**src/rtl/neuron_event_arbiter_if.sv**
```systemverilog
// rtl/neuron_event_arbiter_if.sv - FIFO-bank and event-sink signal bundle of neuron_event_arbiter
// score_min/drop_count exist only when NEURON_EVENT_ARB_FILTER_EN is defined.
interface neuron_event_arbiter_if #(
   parameter int NUM_NEURONS = 4,
   parameter int SCORE_W     = 4,
   parameter int ID_W        = 2
);
   logic [NUM_NEURONS-1:0]         fifo_valid;
   logic [NUM_NEURONS*SCORE_W-1:0] fifo_score;
   logic [NUM_NEURONS-1:0]         fifo_ready;
   logic                           evt_valid;
   logic [ID_W-1:0]                evt_id;
   logic [SCORE_W-1:0]             evt_score;
   logic                           evt_ready;
`ifdef NEURON_EVENT_ARB_FILTER_EN
   logic [SCORE_W-1:0]             score_min;
   logic [15:0]                    drop_count;
`endif

   modport slave (
      input  fifo_valid, fifo_score, evt_ready,
      output fifo_ready, evt_valid, evt_id, evt_score
`ifdef NEURON_EVENT_ARB_FILTER_EN
      , input score_min, output drop_count
`endif
   );

   modport master (
      output fifo_valid, fifo_score, evt_ready,
      input  fifo_ready, evt_valid, evt_id, evt_score
`ifdef NEURON_EVENT_ARB_FILTER_EN
      , output score_min, input drop_count
`endif
   );
endinterface

```
**src/rtl/neuron_event_arbiter.sv**
```systemverilog
// rtl/neuron_event_arbiter.sv - round-robin drain of neuron event FIFOs into one registered event slot
// Define NEURON_EVENT_ARB_FILTER_EN to drop heads scoring below score_min and count them.
module neuron_event_arbiter #(
   parameter int NUM_NEURONS = 4,
   parameter int SCORE_W     = 4,
   parameter int ID_W        = 2
) (
   input  logic                  i_clk,
   input  logic                  i_rst,
   neuron_event_arbiter_if.slave bus
);
   localparam int              SUM_W   = ID_W + 1;
   localparam logic [SUM_W-1:0] NUM_S  = SUM_W'(NUM_NEURONS);
   localparam logic [ID_W-1:0]  LAST_ID = ID_W'(NUM_NEURONS - 1);

   logic [ID_W-1:0]    r_rr_ptr;
   logic               r_evt_valid;
   logic [ID_W-1:0]    r_evt_id;
   logic [SCORE_W-1:0] r_evt_score;

   logic               w_load_en;
   logic               w_any;
   logic [ID_W-1:0]    w_grant;
   logic [SUM_W-1:0]   w_sum;
   logic               w_pop;
   logic               w_drop;
   logic [SCORE_W-1:0] w_score;
   logic [SCORE_W-1:0] w_heads [NUM_NEURONS];

   for (genvar gi = 0; gi < NUM_NEURONS; gi++) begin : g_heads
      assign w_heads[gi] = bus.fifo_score[gi*SCORE_W +: SCORE_W];
   end

   // Walk the ports starting at rr_ptr with wrap; the first valid one wins.
   always_comb begin
      w_any   = 1'b0;
      w_grant = '0;
      w_sum   = '0;
      for (int k = 0; k < NUM_NEURONS; k++) begin
         w_sum = {1'b0, r_rr_ptr} + SUM_W'(k);
         if (w_sum >= NUM_S) w_sum = w_sum - NUM_S;
         if (!w_any && bus.fifo_valid[w_sum[ID_W-1:0]]) begin
            w_any   = 1'b1;
            w_grant = w_sum[ID_W-1:0];
         end
      end
   end

   assign w_load_en      = !r_evt_valid || bus.evt_ready;
   assign w_pop          = w_load_en && w_any && !i_rst;
   assign w_score        = w_heads[w_grant];
   assign bus.fifo_ready = w_pop ? (NUM_NEURONS'(1) << w_grant) : '0;

`ifdef NEURON_EVENT_ARB_FILTER_EN
   logic [15:0] r_drop_count;

   assign w_drop         = w_pop && (w_score < bus.score_min);
   assign bus.drop_count = r_drop_count;

   always_ff @(posedge i_clk) begin
      if (i_rst)
         r_drop_count <= '0;
      else if (w_drop && r_drop_count != 16'hFFFF)
         r_drop_count <= r_drop_count + 16'd1;
   end
`else
   assign w_drop = 1'b0;
`endif

   // A dropped head still pops and advances the pointer, but leaves the slot as if nothing loaded.
   always_ff @(posedge i_clk) begin
      if (i_rst) begin
         r_rr_ptr    <= '0;
         r_evt_valid <= 1'b0;
         r_evt_id    <= '0;
         r_evt_score <= '0;
      end else begin
         if (w_pop && !w_drop) begin
            r_evt_valid <= 1'b1;
            r_evt_id    <= w_grant;
            r_evt_score <= w_score;
         end else if (bus.evt_ready) begin
            r_evt_valid <= 1'b0;
         end
         if (w_pop)
            r_rr_ptr <= (w_grant == LAST_ID) ? '0 : w_grant + ID_W'(1);
      end
   end

   assign bus.evt_valid = r_evt_valid;
   assign bus.evt_id    = r_evt_id;
   assign bus.evt_score = r_evt_score;
endmodule

```
**src/flat_wrapper.sv**
```systemverilog
// flat-port wrapper written by rule: the top's interface ports become plain ports
module neuron_event_arbiter_flat 
#(
   parameter int NUM_NEURONS = 4,
   parameter int SCORE_W     = 4,
   parameter int ID_W        = 2
)
  (i_clk, i_rst, bus_fifo_valid, bus_fifo_score, bus_evt_ready, bus_fifo_ready, bus_evt_valid, bus_evt_id, bus_evt_score);
  neuron_event_arbiter_if #(.NUM_NEURONS(NUM_NEURONS), .SCORE_W(SCORE_W), .ID_W(ID_W)) bus_i ();
  input  logic i_clk;
  input  logic i_rst;
  input wire logic [$bits(bus_i.fifo_valid)-1:0] bus_fifo_valid;
  input wire logic [$bits(bus_i.fifo_score)-1:0] bus_fifo_score;
  input wire logic [$bits(bus_i.evt_ready)-1:0] bus_evt_ready;
  output wire logic [$bits(bus_i.fifo_ready)-1:0] bus_fifo_ready;
  output wire logic [$bits(bus_i.evt_valid)-1:0] bus_evt_valid;
  output wire logic [$bits(bus_i.evt_id)-1:0] bus_evt_id;
  output wire logic [$bits(bus_i.evt_score)-1:0] bus_evt_score;
  assign bus_i.fifo_valid = bus_fifo_valid;
  assign bus_i.fifo_score = bus_fifo_score;
  assign bus_i.evt_ready = bus_evt_ready;
  assign bus_fifo_ready = bus_i.fifo_ready;
  assign bus_evt_valid = bus_i.evt_valid;
  assign bus_evt_id = bus_i.evt_id;
  assign bus_evt_score = bus_i.evt_score;
  neuron_event_arbiter #(.NUM_NEURONS(NUM_NEURONS), .SCORE_W(SCORE_W), .ID_W(ID_W)) u_core (.i_clk(i_clk), .i_rst(i_rst), .bus(bus_i));
endmodule
```
**config.mk**
```make
export PLATFORM = asap7
export DESIGN_NAME = neuron_event_arbiter_flat
export DESIGN_NICKNAME = d
export VERILOG_FILES = /design/src/rtl/neuron_event_arbiter_if.sv /design/src/rtl/neuron_event_arbiter.sv /design/src/flat_wrapper.sv
export SDC_FILE = /design/constraint.sdc
export NUM_CORES = 1
export LEC_CHECK = 0
export ABC_AREA = 0
export BUFFER_PORTS_ARGS = -buffer_cell BUFx2_ASAP7_75t_R
export CAP_MARGIN = 25
export CORE_MARGIN = 1
export CORE_UTILIZATION = 51
export CORNER = TC
export DETAILED_ROUTE_END_ITERATION = 10
export PLACE_DENSITY = 0.89
export SYNTH_ARGS = -nofsm -noshare
export SYNTH_HDL_FRONTEND = slang
export SYNTH_SLANG_ARGS = --single-unit
export TNS_END_PERCENT = 20
```
**constraint.sdc**
```tcl
# times in ps, capacitances in fF
create_clock -name i_clk -period 400 [get_ports i_clk]
set_input_delay 20 -clock i_clk [delete_from_list [all_inputs] [get_ports i_clk]]
set_output_delay 20 -clock i_clk [all_outputs]
set_load 2 [all_outputs]
```
# Yosys cells after proc, flatten, opt, wreduce, memory -nomap -nowiden

Cells that the tools add are included.
W data, S select, Z words.

Flip-flop bits (word level): 9
Bits of input ports: 23
Output and inout port bits: 11
Logic and storage cells: 63

$add $sub $neg: 8
Order comparisons: 9
Eq/ne operators: 1
Shift-type cells: 1
Muxes and demuxes: 27
Bitwise logic cells: 1
Reduce and logical (&&, ||, !) cells: 12

Operators by type and width:

| operator              | number |
|---|---|
| $mux W2               | 9 |
| $ge A3 B3 Y1 const B  | 4 |
| $lt A2 B3 Y1 const B  | 4 |
| $mux W4               | 3 |
| $mux W1               | 10 |
| $bmux W1 S2           | 4 |
| $bmux W4 S2           | 1 |
| $sub A2 B1 Y2 const B | 4 |
| $add A2 B2 Y3 const B | 2 |
| $logic_and A1 B1 Y1   | 5 |
| $logic_not A1 Y1      | 5 |
| $shl A1 B2 Y4 const A | 1 |
| $add A2 B1 Y3 const B | 1 |
| $ge A2 B3 Y1 const B  | 1 |
| $not A2 Y3            | 1 |
| $add A2 B1 Y2 const B | 1 |
| $eq A2 B2 Y1 const B  | 1 |
| $reduce_bool A2 Y1    | 1 |
| $logic_or A1 B1 Y1    | 1 |

# Depth between registers and ports, before layout

Gate-level depths: netlist (run 1).

Word-level depth: 18
Mapped depth: 7
Mapped depth without buffers: 6

# Worst setup path before layout (run 1)

OpenSTA, ideal clock, no wires.

Kind: reg2reg
Start point: register u_core.r_rr_ptr[1]
End point: register u_core.r_evt_score[2] (netlist: u_core.bus.evt_score[2])
Library setup time: 19.7 ps
Arrival time: 231.4 ps
Required time: 380.3 ps
Setup slack: 148.9 ps
Stages on the path, launching flop included: 7
Buffers on the path: 0
Clock period less this slack: 251.1 ps
Cell sequence: DFFHQNx1 > AND2x2 > AO21x1 > AOI221x1 > AND2x2 > OA21x2 > OA31x2

Longest elaborated chain between the ends: 18
Elaborated cells between the ends (all ways): 43
Classes of those cells: add/sub (7); order compare (4); mux (23); bitwise (1); reduce/logical (8)

RTL lines:

| what                                                                   | line                       | source |
|---|---|---|
| start: declaration                                                     | neuron_event_arbiter.sv:16 | `logic [ID_W-1:0] r_rr_ptr;` |
| start signal: assignment                                               | neuron_event_arbiter.sv:86 | `r_rr_ptr <= (w_grant == LAST_ID) ? '0 : w_grant + ID_W'(1);` |
| parallel branches: the longest is 18 deep, another holds $add A2 B1 Y3 | n/a                        |  |
| end signal: assignment                                                 | neuron_event_arbiter.sv:81 | `r_evt_score <= w_score;` |
| end: declaration                                                       | neuron_event_arbiter.sv:19 | `logic [SCORE_W-1:0] r_evt_score;` |

Parallel ways; which one is timed is not known. The select of a mux whose other input is x is not followed.
A chain may end at the register's enable or synchronous reset.

# Worst setup path after layout (run 1)

Start point: register u_core.r_rr_ptr[1]
End point: output bus_fifo_ready[0]

Longest elaborated chain between the ends: 17
Elaborated cells between the ends (all ways): 41
Classes of those cells: add/sub (7); order compare (4); shift (1); mux (21); reduce/logical (8)

RTL lines:

| what                                                                   | line                       | source |
|---|---|---|
| parallel branches: the longest is 16 deep, another holds $add A2 B1 Y3 | n/a                        |  |
| $mux W4 *                                                              | neuron_event_arbiter.sv:52 | `assign bus.fifo_ready = w_pop ? (NUM_NEURONS'(1) << w_grant) : '0;` |
| end: declaration                                                       | flat_wrapper.sv:15         | `output wire logic [$bits(bus_i.fifo_ready)-1:0] bus_fifo_ready;` |

Mark *: on every way between the ends. The select of a mux whose other input is x is not followed.

==> results of run 1 <==
==> final timing paths <==
check | startpoint | endpoint | slack (ps) | cells past startpoint
max | u_core.r_rr_ptr[1]$_SDFFE_PP0P_ | bus_fifo_ready[0] | 74 | 6
min | i_rst | u_core.bus.evt_id[1]$_SDFFE_PP0P_ | 2 | 2
max reg2reg | u_core.r_rr_ptr[1]$_SDFFE_PP0P_ | u_core.bus.evt_score[0]$_SDFFE_PP0P_ | 103 | 6
min reg2reg | u_core.bus.evt_id[0]$_SDFFE_PP0P_ | u_core.bus.evt_id[0]$_SDFFE_PP0P_ | 55 | 1
==> cell type report <==
cell class,instances,share of cell area
Clock buffer,4,0.0326
Tap cell,32,0.0719
Inverter,15,0.0517
Timing Repair Buffer,33,0.185
Multi-Input combinational cell,53,0.456
Sequential cell,9,0.202
==> power by group through the flow <==
stage               clock (mW)  sequential, mW  combinational (mW)
finish                  0.0291          0.0384              0.0494
global route            0.0303          0.0388              0.0518
CTS                     0.0291          0.0384              0.0496
detailed placement           0          0.0395              0.0495
global placement             0          0.0394              0.0485
floorplan                    0          0.0390              0.0436
==> sequential cells by signal (all words and copies together), names as in the netlist <==
register	count
u_core.bus.evt_id	2
u_core.bus.evt_score	4
u_core.bus.evt_valid	1
u_core.r_rr_ptr	2
==> metrics by stage <==
stage                     power [mW]  instances
after floorplan               0.0826         82
after global placement        0.0879        142
after detailed placement      0.0890        142
after CTS                      0.117        146
after global routing           0.121        146
final                          0.117        146
==> worst max-delay path, stage by stage (launching register included) <==
cell and delay (ps):
DFFHQNx1 65, AND2x2 30, AO21x1 25, AO221x1 69, NAND2x1 38, NOR2x1 15
BUFx2 24
==> synth_stat cells, drive strengths merged <==
master / number
OA31: 1
AOI21: 3
OAI21: 2
AND2: 9
XNOR2: 1
NAND2: 3
BUF: 5
OR3: 2
INV: 15
AOI221: 1
AO32: 1
NOR2: 4
OR2: 1
DFFHQN: 9
AND4: 1
AO221: 1
AND3: 3
OAI22: 1
OA211: 4
AO21: 5
OR4: 1
OA22: 1
AO222: 1
AOI211: 3
OA21: 4
==> routing by layer <==
metal  global-route usage  vias up  share of wire
M1                      -      345              -
M2                  0.132      432           0.33
M3                  0.142       49           0.48
M4                 0.0192       24          0.093
M5                 0.0445        0          0.088
M6                      0        0              0
M7                      0        -              0
==> cell families (layout without fill, tap and decap cells) <==
| logic type | count (synthesis) | in the layout | synth area share |
|---|---|---|---|
| AO/OA/AOI/OAI | 28 | 28 | 0.356 |
| XOR/XNOR | 1 | 1 | 0.0160 |
| buffers and inverters | 20 | 52 | 0.148 |
| flip-flops | 9 | 9 | 0.262 |
| AND/OR/NAND/NOR | 24 | 24 | 0.218 |
==> flow_summary.yaml, run 1 <==
run_status:
  run_status: "complete, no violations"
cells_and_area:
  finalInstanceArea_um2: 13.0
  insertedDiodeCount: 0
  multi_input_area_um2: 5.92
  nets: 138
  fill_cells: 125
  final_util: 0.687
  regArea_um2: 2.62
  final_common_cell: "BUFx2"
  drive_gt1_frac: 0.526
  layout_common_cells: "36 x BUFx2, 14 x INVx1, 9 x DFFHQNx1"
  syn2layout_area_growth_pct: 29.4
sta:
  period_needed_ps: 326
  finClkSkew_ps: 2.77
  max_freq_mhz: 3060
  drv_slew: 0
  hold_viol_final: 0
  worst_slack_ps: 73.7
  worstMarginPinSlew_ps: 109
  slew_headroom: 0.661
  setup_viol: 0
  tns_ps: 0
  rsz0062_at_grt: "no"
  fin_crit_sh: 0.816
  hold-worst-slack_ps: 1.91
pwr:
  peakVddDrop_mv: 2.51
  pwr_density_cell_nw_per_um2: 9010
  p_comb_frac: 0.423
  internal_power_uw: 76.5
  p_clk_frac: 0.249
  p_switching_uw: 40.4
  switching_share: 0.346
  p_seq_frac: 0.328
  power_leakage_nw: 10.2
synthesis:
  synth_area_leaders: "DFFHQNx1 26%, AND2x2 7.0%, INVx1 6.1%, AOI211x1 5.2%, OA211x2 4.7%"
  synth_top_area_frac: 0.262
  yosysWarnings: 1
  synth_top_area_cell: "DFFHQNx1"
  syn_avg_cell_area_um2: 0.122
  syn-cell-area_um2: 10.0
  netlist_instances: 82
  synth_nets: 105
  yosys_register_bits: 9
  synth_seq_area_share: 0.262
  synth_cell_types: 29
route:
  dr.pass1.iters: 3
  wl_um: 216
  wl_per_cell_um: 1.48
  drtIter0Drc: 19
  drcViolationCount: 0
  num_vias: 850
  routed-wl-m3_um: 104
  ant_nets: 0
  wl_m2_um: 72
  avgViaCountPerCell: 5.82
  m4_wirelength_um: 20
clock_network:
  htreeDepth: 1
  cts_root_buffer: "BUFx2"
  clock_sinks: 9
  cts_resized: 0
  cts_hold_buf: 0
  postCtsSetupBuffers: 0
  tritoncts: "built"
  clock_latency_ps: 41
  cts_buffers: 3
  clk_pin_slew_ps: 22
  clk_path_buf_depth: 2
floorplan:
  io_pins: 34
  die_area_um2: 41.4
  dieWidth_um: 6.43
  initial_utilization: 0.531
  dieHeight_um: 6.43
  rows: 16
  fp.coreArea_um2: 18.9
critical_path:
  cp.required_ps: 380
  crit_arrival_ps: 306
  end_kind: "output port"
  startpoint_type: "flip-flop"
  worstPathMaxFanout: 13
  critical_path_class: "flip-flop to output port"
global_routing:
  grt_start_max_net_pins: 14
  grt_pass1_vias: 910
  grt.total_usage: 0.0690
  overflow: 0
  grt_first_pass_wirelength_um: 365
placement:
  hpwl_um: 179
  place.port_buffers: 33
  preCtsSetupSlack_ps: 106
  gp_congestion: 0.469
  placed_cell_area_um2: 12.6
job:
  cap_violations: 0
worst_hold_path:
  worst_hold_path_type: "input pin to flip-flop"
(Power assumes the default switching activity.)
==> run 2: changes to the inputs <==
--- a/config.mk
+++ b/config.mk
@@ -9,10 +9,10 @@
 export BUFFER_PORTS_ARGS = -buffer_cell BUFx2_ASAP7_75t_R
 export CAP_MARGIN = 25
 export CORE_MARGIN = 1
-export CORE_UTILIZATION = 51
+export CORE_UTILIZATION = 48
 export CORNER = TC
 export DETAILED_ROUTE_END_ITERATION = 10
-export PLACE_DENSITY = 0.89
+export PLACE_DENSITY = 0.85
 export SYNTH_ARGS = -nofsm -noshare
 export SYNTH_HDL_FRONTEND = slang
 export SYNTH_SLANG_ARGS = --single-unit
==> constraint.sdc (replaced) <==
# times in ps, capacitances in fF
create_clock -name i_clk -period 310 [get_ports i_clk]
set_input_delay 15.5 -clock i_clk [delete_from_list [all_inputs] [get_ports i_clk]]
set_output_delay 15.5 -clock i_clk [all_outputs]
set_load 2 [all_outputs]
==> run 2 against run 1 <==
Net effect:
- final cell count grew 2.1%
- sequential cell count is the same
- clock power shrank 13%
- critical endpoint unchanged
- sequential share of layout area shrank 0.20 points
- sequential power grew 30%
- largest cell class unchanged
- clock-buffer cell count is the same
- clock skew is essentially flat
- critical path depth is the same
- critical path type unchanged
- highest routed layer unchanged
- total power grew 21%
- non-clock buffer count grew 3
==> flow_summary.yaml, run 2 (same netlist as run 1, synthesis figures left out) <==
run_status:
  run_status: "complete, no violations"
route:
  ant_nets: 0
  dr.pass1.iters: 2
  drtIter0Drc: 20
  num_vias: 869
  wl_per_cell_um: 1.44
  drcViolationCount: 0
  wl_um: 214
  avgViaCountPerCell: 5.83
worst_hold_path:
  worst_hold_path_type: "input pin to flip-flop"
clock_network:
  postCtsSetupBuffers: 0
  clock_sinks: 9
  clock_latency_ps: 39
  cts_hold_buf: 0
  clk_path_buf_depth: 2
  cts_buffers: 3
  cts_resized: 0
  tritoncts: "built"
  htreeDepth: 1
  clk_pin_slew_ps: 19
  cts_root_buffer: "BUFx2"
global_routing:
  grt_first_pass_wirelength_um: 359
  grt_start_max_net_pins: 9
  grt.total_usage: 0.0662
  grt_pass1_vias: 901
  overflow: 0
critical_path:
  critPathBufInv: 1
  critical_path.max_stage_delay_ps: 66
  crit_arrival_ps: 283
  r2r_slack_ps: 33
  end_kind: "output port"
  startpoint_type: "flip-flop"
  cpMaxStageDelayCell: "DFFHQNx1"
  cp_top_family: "compound AO/OA/AOI/OAI gates"
  cp.required_ps: 295
  worstPathMaxFanout: 8
  path_cells: "AND2x2 -> AO21x1 -> AO221x1 -> NAND2x1 -> NOR2x1 -> BUFx2"
  critical_path_class: "flip-flop to output port"
floorplan:
  die_area_um2: 43.2
  initial_utilization: 0.512
  io_pins: 34
  dieHeight_um: 6.57
  dieWidth_um: 6.57
  fp.coreArea_um2: 19.6
  rows: 16
sta:
  slew_headroom: 0.799
  tns_ps: 0
  setup_viol: 0
  fin_crit_sh: 0.964
  hold_viol_final: 0
  worstMarginPinSlew_ps: 64.3
  period_needed_ps: 299
  max_freq_mhz: 3350
  rsz0062_at_grt: "no"
  drv_slew: 0
  finClkSkew_ps: 2.78
cells_and_area:
  nets: 141
  syn2layout_area_growth_pct: 30.7
  largest_register_ff_count: 4
  final_util: 0.669
  layout_common_cells: "37 x BUFx2, 14 x INVx1, 9 x DFFHQNx1"
  fill_cells: 116
  final_common_cell: "BUFx2"
  insertedDiodeCount: 0
  drive_gt1_frac: 0.538
placement:
  hpwl_um: 182
  place.port_buffers: 33
  gp_congestion: 0.477
pwr:
  pwr_density_cell_nw_per_um2: 10800
  power_leakage_nw: 10.2
  peakVddDrop_mv: 4.49
job:
  cap_violations: 0
## run 2: cell count changes in the layout (fill, tap and decap cells not counted)
cell,previous run,this run
BUFx2,36,37
BUFx10,1,0
BUFx3,0,3
## run 2: path summary, 6_finish.rpt
path | startpoint | end | cells past startpoint
setup / recovery | u_core.r_rr_ptr[1]$_SDFFE_PP0P_ | bus_fifo_ready[0] | 6
hold / removal | i_rst | u_core.bus.evt_id[1]$_SDFFE_PP0P_ | 2
setup reg to reg | u_core.r_rr_ptr[1]$_SDFFE_PP0P_ | u_core.bus.evt_score[3]$_SDFFE_PP0P_ | 7
hold reg to reg | u_core.bus.evt_id[0]$_SDFFE_PP0P_ | u_core.bus.evt_id[0]$_SDFFE_PP0P_ | 1
## run 2: power breakdown
| part | total (mW) | internal (mW) | switching, mW |
|---|---|---|---|
| sequential | 0.0501 | 0.0444 | 0.00562 |
| combinational | 0.0666 | 0.0336 | 0.0330 |
| clock | 0.0252 | 0.0130 | 0.0122 |
## run 2: area by class of cell
type	count	area (µm²)	area share
tap	32	0.933	0.0712
sequential	9	2.62	0.200
timing repair buffer	36	2.67	0.204
clock buffer	4	0.292	0.0222
inverter	15	0.671	0.0512
multi-input combinational	53	5.92	0.452
## run 2: worst reg2reg max path, delay by kind of cell, from the launching register on
family	cells	stage delay [ps]
AOI/OAI and AO/OA	4	130
DFF	1	66
buffers and inverters	2	60
and+or+nand+nor	1	10
## run 2: per-layer routing
layer / track usage / routed length [µm] / up-vias
M1: - / - / 351
M2: 0.127 / 71 / 421
M3: 0.122 / 95 / 75
M4: 0.0267 / 27 / 22
M5: 0.0527 / 19 / 0
M6: 0 / 0 / 0
M7: 0 / 0 / -
## run 2: metrics by stage
step / power, mW / std cells / hold WS [ps] / cell area, µm² / worst slack, ps
after floorplan: 0.107 / 82 / 28.7 / 10.0 / 58.9
after global placement: 0.117 / 145 / 44.2 / 12.8 / 38.9
after detailed placement: 0.118 / 145 / 45.0 / 12.8 / 31.5
after CTS: 0.142 / 149 / 0.933 / 13.1 / 12.1
after global routing: 0.147 / 149 / 0.984 / 13.1 / 1.83
final: 0.142 / 149 / 0.879 / 13.1 / 11.1
==> run 3: changes to the inputs <==
--- a/config.mk
+++ b/config.mk
@@ -5,14 +5,14 @@
 export SDC_FILE = /design/constraint.sdc
 export NUM_CORES = 1
 export LEC_CHECK = 0
-export ABC_AREA = 0
+export ABC_AREA = 1
 export BUFFER_PORTS_ARGS = -buffer_cell BUFx2_ASAP7_75t_R
 export CAP_MARGIN = 25
 export CORE_MARGIN = 1
-export CORE_UTILIZATION = 48
+export CORE_UTILIZATION = 53
 export CORNER = TC
 export DETAILED_ROUTE_END_ITERATION = 10
-export PLACE_DENSITY = 0.85
+export PLACE_DENSITY = 0.86
 export SYNTH_ARGS = -nofsm -noshare
 export SYNTH_HDL_FRONTEND = slang
 export SYNTH_SLANG_ARGS = --single-unit
==> run 3 against run 2 <==
Net effect:
- the run now ends with setup timing unresolved
- wire length increased by 110%
- sequential cell count unchanged
- sequential power increased by 40%
- synthesized area increased by 54%
- clock-buffer cell count unchanged
- critical path depth increased by 6
- global-route usage increased by 3.4 points
- via count increased by 77%
- critical path type unchanged
- highest routed layer unchanged
==> flow_summary.yaml, run 3 <==
run_status:
  run_status: "finished, violations left"
  violations: "setup timing"
clock_network:
  cts_root_buffer: "BUFx2"
  clk_pin_slew_ps: 22
  tritoncts: "built"
  cts_buffers: 3
  htreeDepth: 1
  clock_latency_ps: 40
  clk_path_buf_depth: 2
  clock_sinks: 9
cells_and_area:
  insertedDiodeCount: 0
  fill_cells: 114
  largest_register_ff_count: 4
  finalInstanceArea_um2: 23.8
  final_util: 0.866
  drive_gt1_frac: 0.523
  layout_common_cells: "35 x BUFx2, 34 x BUFx3, 20 x NOR2x1"
  syn2layout_area_growth_pct: 53.7
  nets: 240
  final_common_cell: "BUFx2"
pwr:
  power_uw: 578
  pwr_density_cell_nw_per_um2: 24300
  power_leakage_nw: 21.5
  peakVddDrop_mv: 11.3
route:
  ant_nets: 0
  drcViolationCount: 0
  num_vias: 1539
  wl_per_cell_um: 1.76
  avgViaCountPerCell: 6.06
  wl_um: 447
  dr.pass1.iters: 2
  drtIter0Drc: 18
placement:
  gp_congestion: 0.502
  hpwl_um: 292
  place.port_buffers: 33
  placed_cell_area_um2: 21.1
sta:
  hold_viol_final: 0
  drv_slew: 0
  rsz0062_at_grt: "yes"
  worst_slack_ps: -50.8
  fin_crit_sh: 1.16
  worstMarginPinSlew_ps: 57.2
  period_needed_ps: 361
  finClkSkew_ps: 2.30
  slew_headroom: 0.821
  setup_viol: 10
  max_freq_mhz: 2770
floorplan:
  rows: 19
  dieWidth_um: 7.40
  dieHeight_um: 7.40
  fp.coreArea_um2: 27.4
  io_pins: 34
  initial_utilization: 0.564
  die_area_um2: 54.8
synthesis:
  syn_avg_cell_area_um2: 0.110
  synth-async-reset-ratio: 0
  yosysWarnings: 1
  synth_seq_area_share: 0.170
  synth_flop_cell: "DFFHQNx1"
  synth_top_area_frac: 0.170
  syn-cell-area_um2: 15.5
  synth_cell_types: 28
  yosys_register_bits: 9
  ys_top_cells_by_count: "26 x NOR2x1, 22 x NAND2x1, 20 x INVx1, 13 x AOI21x1, 13 x OAI21x1"
  synth_area_leaders: "DFFHQNx1 17%, NOR2x1 15%, NAND2x1 12%, AOI21x1 9.8%, OAI21x1 9.8%"
  netlist_instances: 141
  synth_top_area_cell: "DFFHQNx1"
  synth_nets: 164
  yosysMostFrequentCell: "NOR2x1"
critical_path:
  startpoint_type: "flip-flop"
  cp-startpoint: "u_core.r_rr_ptr[0]$_SDFFE_PP0P_"
  crit_path_end: "bus_fifo_ready[1]"
  critical_path_class: "flip-flop to output port"
  rr_endpoint: "u_core.bus.evt_score[0]$_SDFFE_PP0P_"
  worstPathMaxFanout: 5
  cp.required_ps: 295
  end_kind: "output port"
  r2r_slack_ps: -47
  crit_arrival_ps: 345
  reg2reg_depth: 15
  regToRegStartpoint: "u_core.r_rr_ptr[0]$_SDFFE_PP0P_"
worst_hold_path:
  worst_hold_path_type: "input pin to flip-flop"
global_routing:
  grt.total_usage: 0.101
  grt_start_max_net_pins: 8
  overflow: 0
  grt_first_pass_wirelength_um: 660
  grt_pass1_vias: 1532
job:
  cap_violations: 0
run 3: timing repair:
action | in CTS | in global routing
setup buffers | 8 | 5
cloned | 1 | 0
hold endpoints to repair | 3 | 0
hold buffers | 2 | 0
endpoints found under the setup margin | 7 | 12
pin swaps | 15 | 8
gates resized for setup | 18 | 6
run 3: critical path, stage by stage (launching register included):
cell      delay (ps)
DFFHQNx2          80
BUFx6f            32
NAND2x2           17
INVx1             12
NOR2x1            13
NAND2x1           16
NOR2x1            20
NAND3x1           19
BUFx3             24
NAND3x1           14
BUFx3             24
NOR2x2            12
BUFx6f            19
run 3: final cells by class:
type                    instances  area, µm²  share of cell area
clock buffers                   4      0.292              0.0123
inverters                      22       1.05              0.0442
multi-input cells             106       12.0               0.504
flip-flops and latches          9       2.64               0.111
well taps                      38       1.11              0.0467
repair buffers                 75       6.69               0.282
run 3: cells by family after synthesis:
logic type / after synthesis / share of synthesized area
flops: 9 / 0.170
buf+inv: 26 / 0.101
xor+xnor: 2 / 0.0226
compound gates: 33 / 0.252
simple gates: 71 / 0.455
run 3: layer usage:
layer	share of wire	up-vias	GRT usage	wire length, µm
M7	0	-	0	0
M6	0	0	0	0
M5	0.047	0	0.0400	21
M4	0.10	24	0.0375	46
M3	0.52	97	0.221	231
M2	0.33	828	0.189	147
M1	-	590	-	-
run 3: stage by stage:
step / hold WS [ps] / setup WS [ps] / std cells / setup TNS [ps]
floorplan: 23.8 / -10.8 / 141 / -37.9
global placement: 37.5 / -0.777 / 234 / -0.837
detailed placement: 37.6 / -6.38 / 234 / -25.9
CTS: 7.16 / -47.9 / 249 / -283
global route: 8.49 / -59.0 / 254 / -479
finish: 8.06 / -50.8 / 254 / -403
run 3: how the worst min path moves through the flow:
stage | start | to | cells past startpoint
3_3_place_gp | i_rst | u_core.bus.evt_score[2]$_SDFFE_PP0P_ | 2
2_1_floorplan | bus_fifo_score[11] | u_core.bus.evt_score[3]$_SDFFE_PP0P_ | 2
6_report | bus_fifo_score[13] | u_core.bus.evt_score[1]$_SDFFE_PP0P_ | 3
5_1_grt | bus_fifo_score[13] | u_core.bus.evt_score[1]$_SDFFE_PP0P_ | 3
4_1_cts | bus_evt_ready | u_core.bus.evt_valid$_SDFFE_PP0P_ | 3
3_5_place_dp | i_rst | u_core.bus.evt_score[0]$_SDFFE_PP0P_ | 2
run 3: power breakdown:
part	switching, mW	total (mW)	leakage [nW]	internal, mW
sequential	0.0113	0.0700	2.09	0.0587
clock	0.0141	0.0272	0.273	0.0131
combinational	0.253	0.481	19.1	0.228
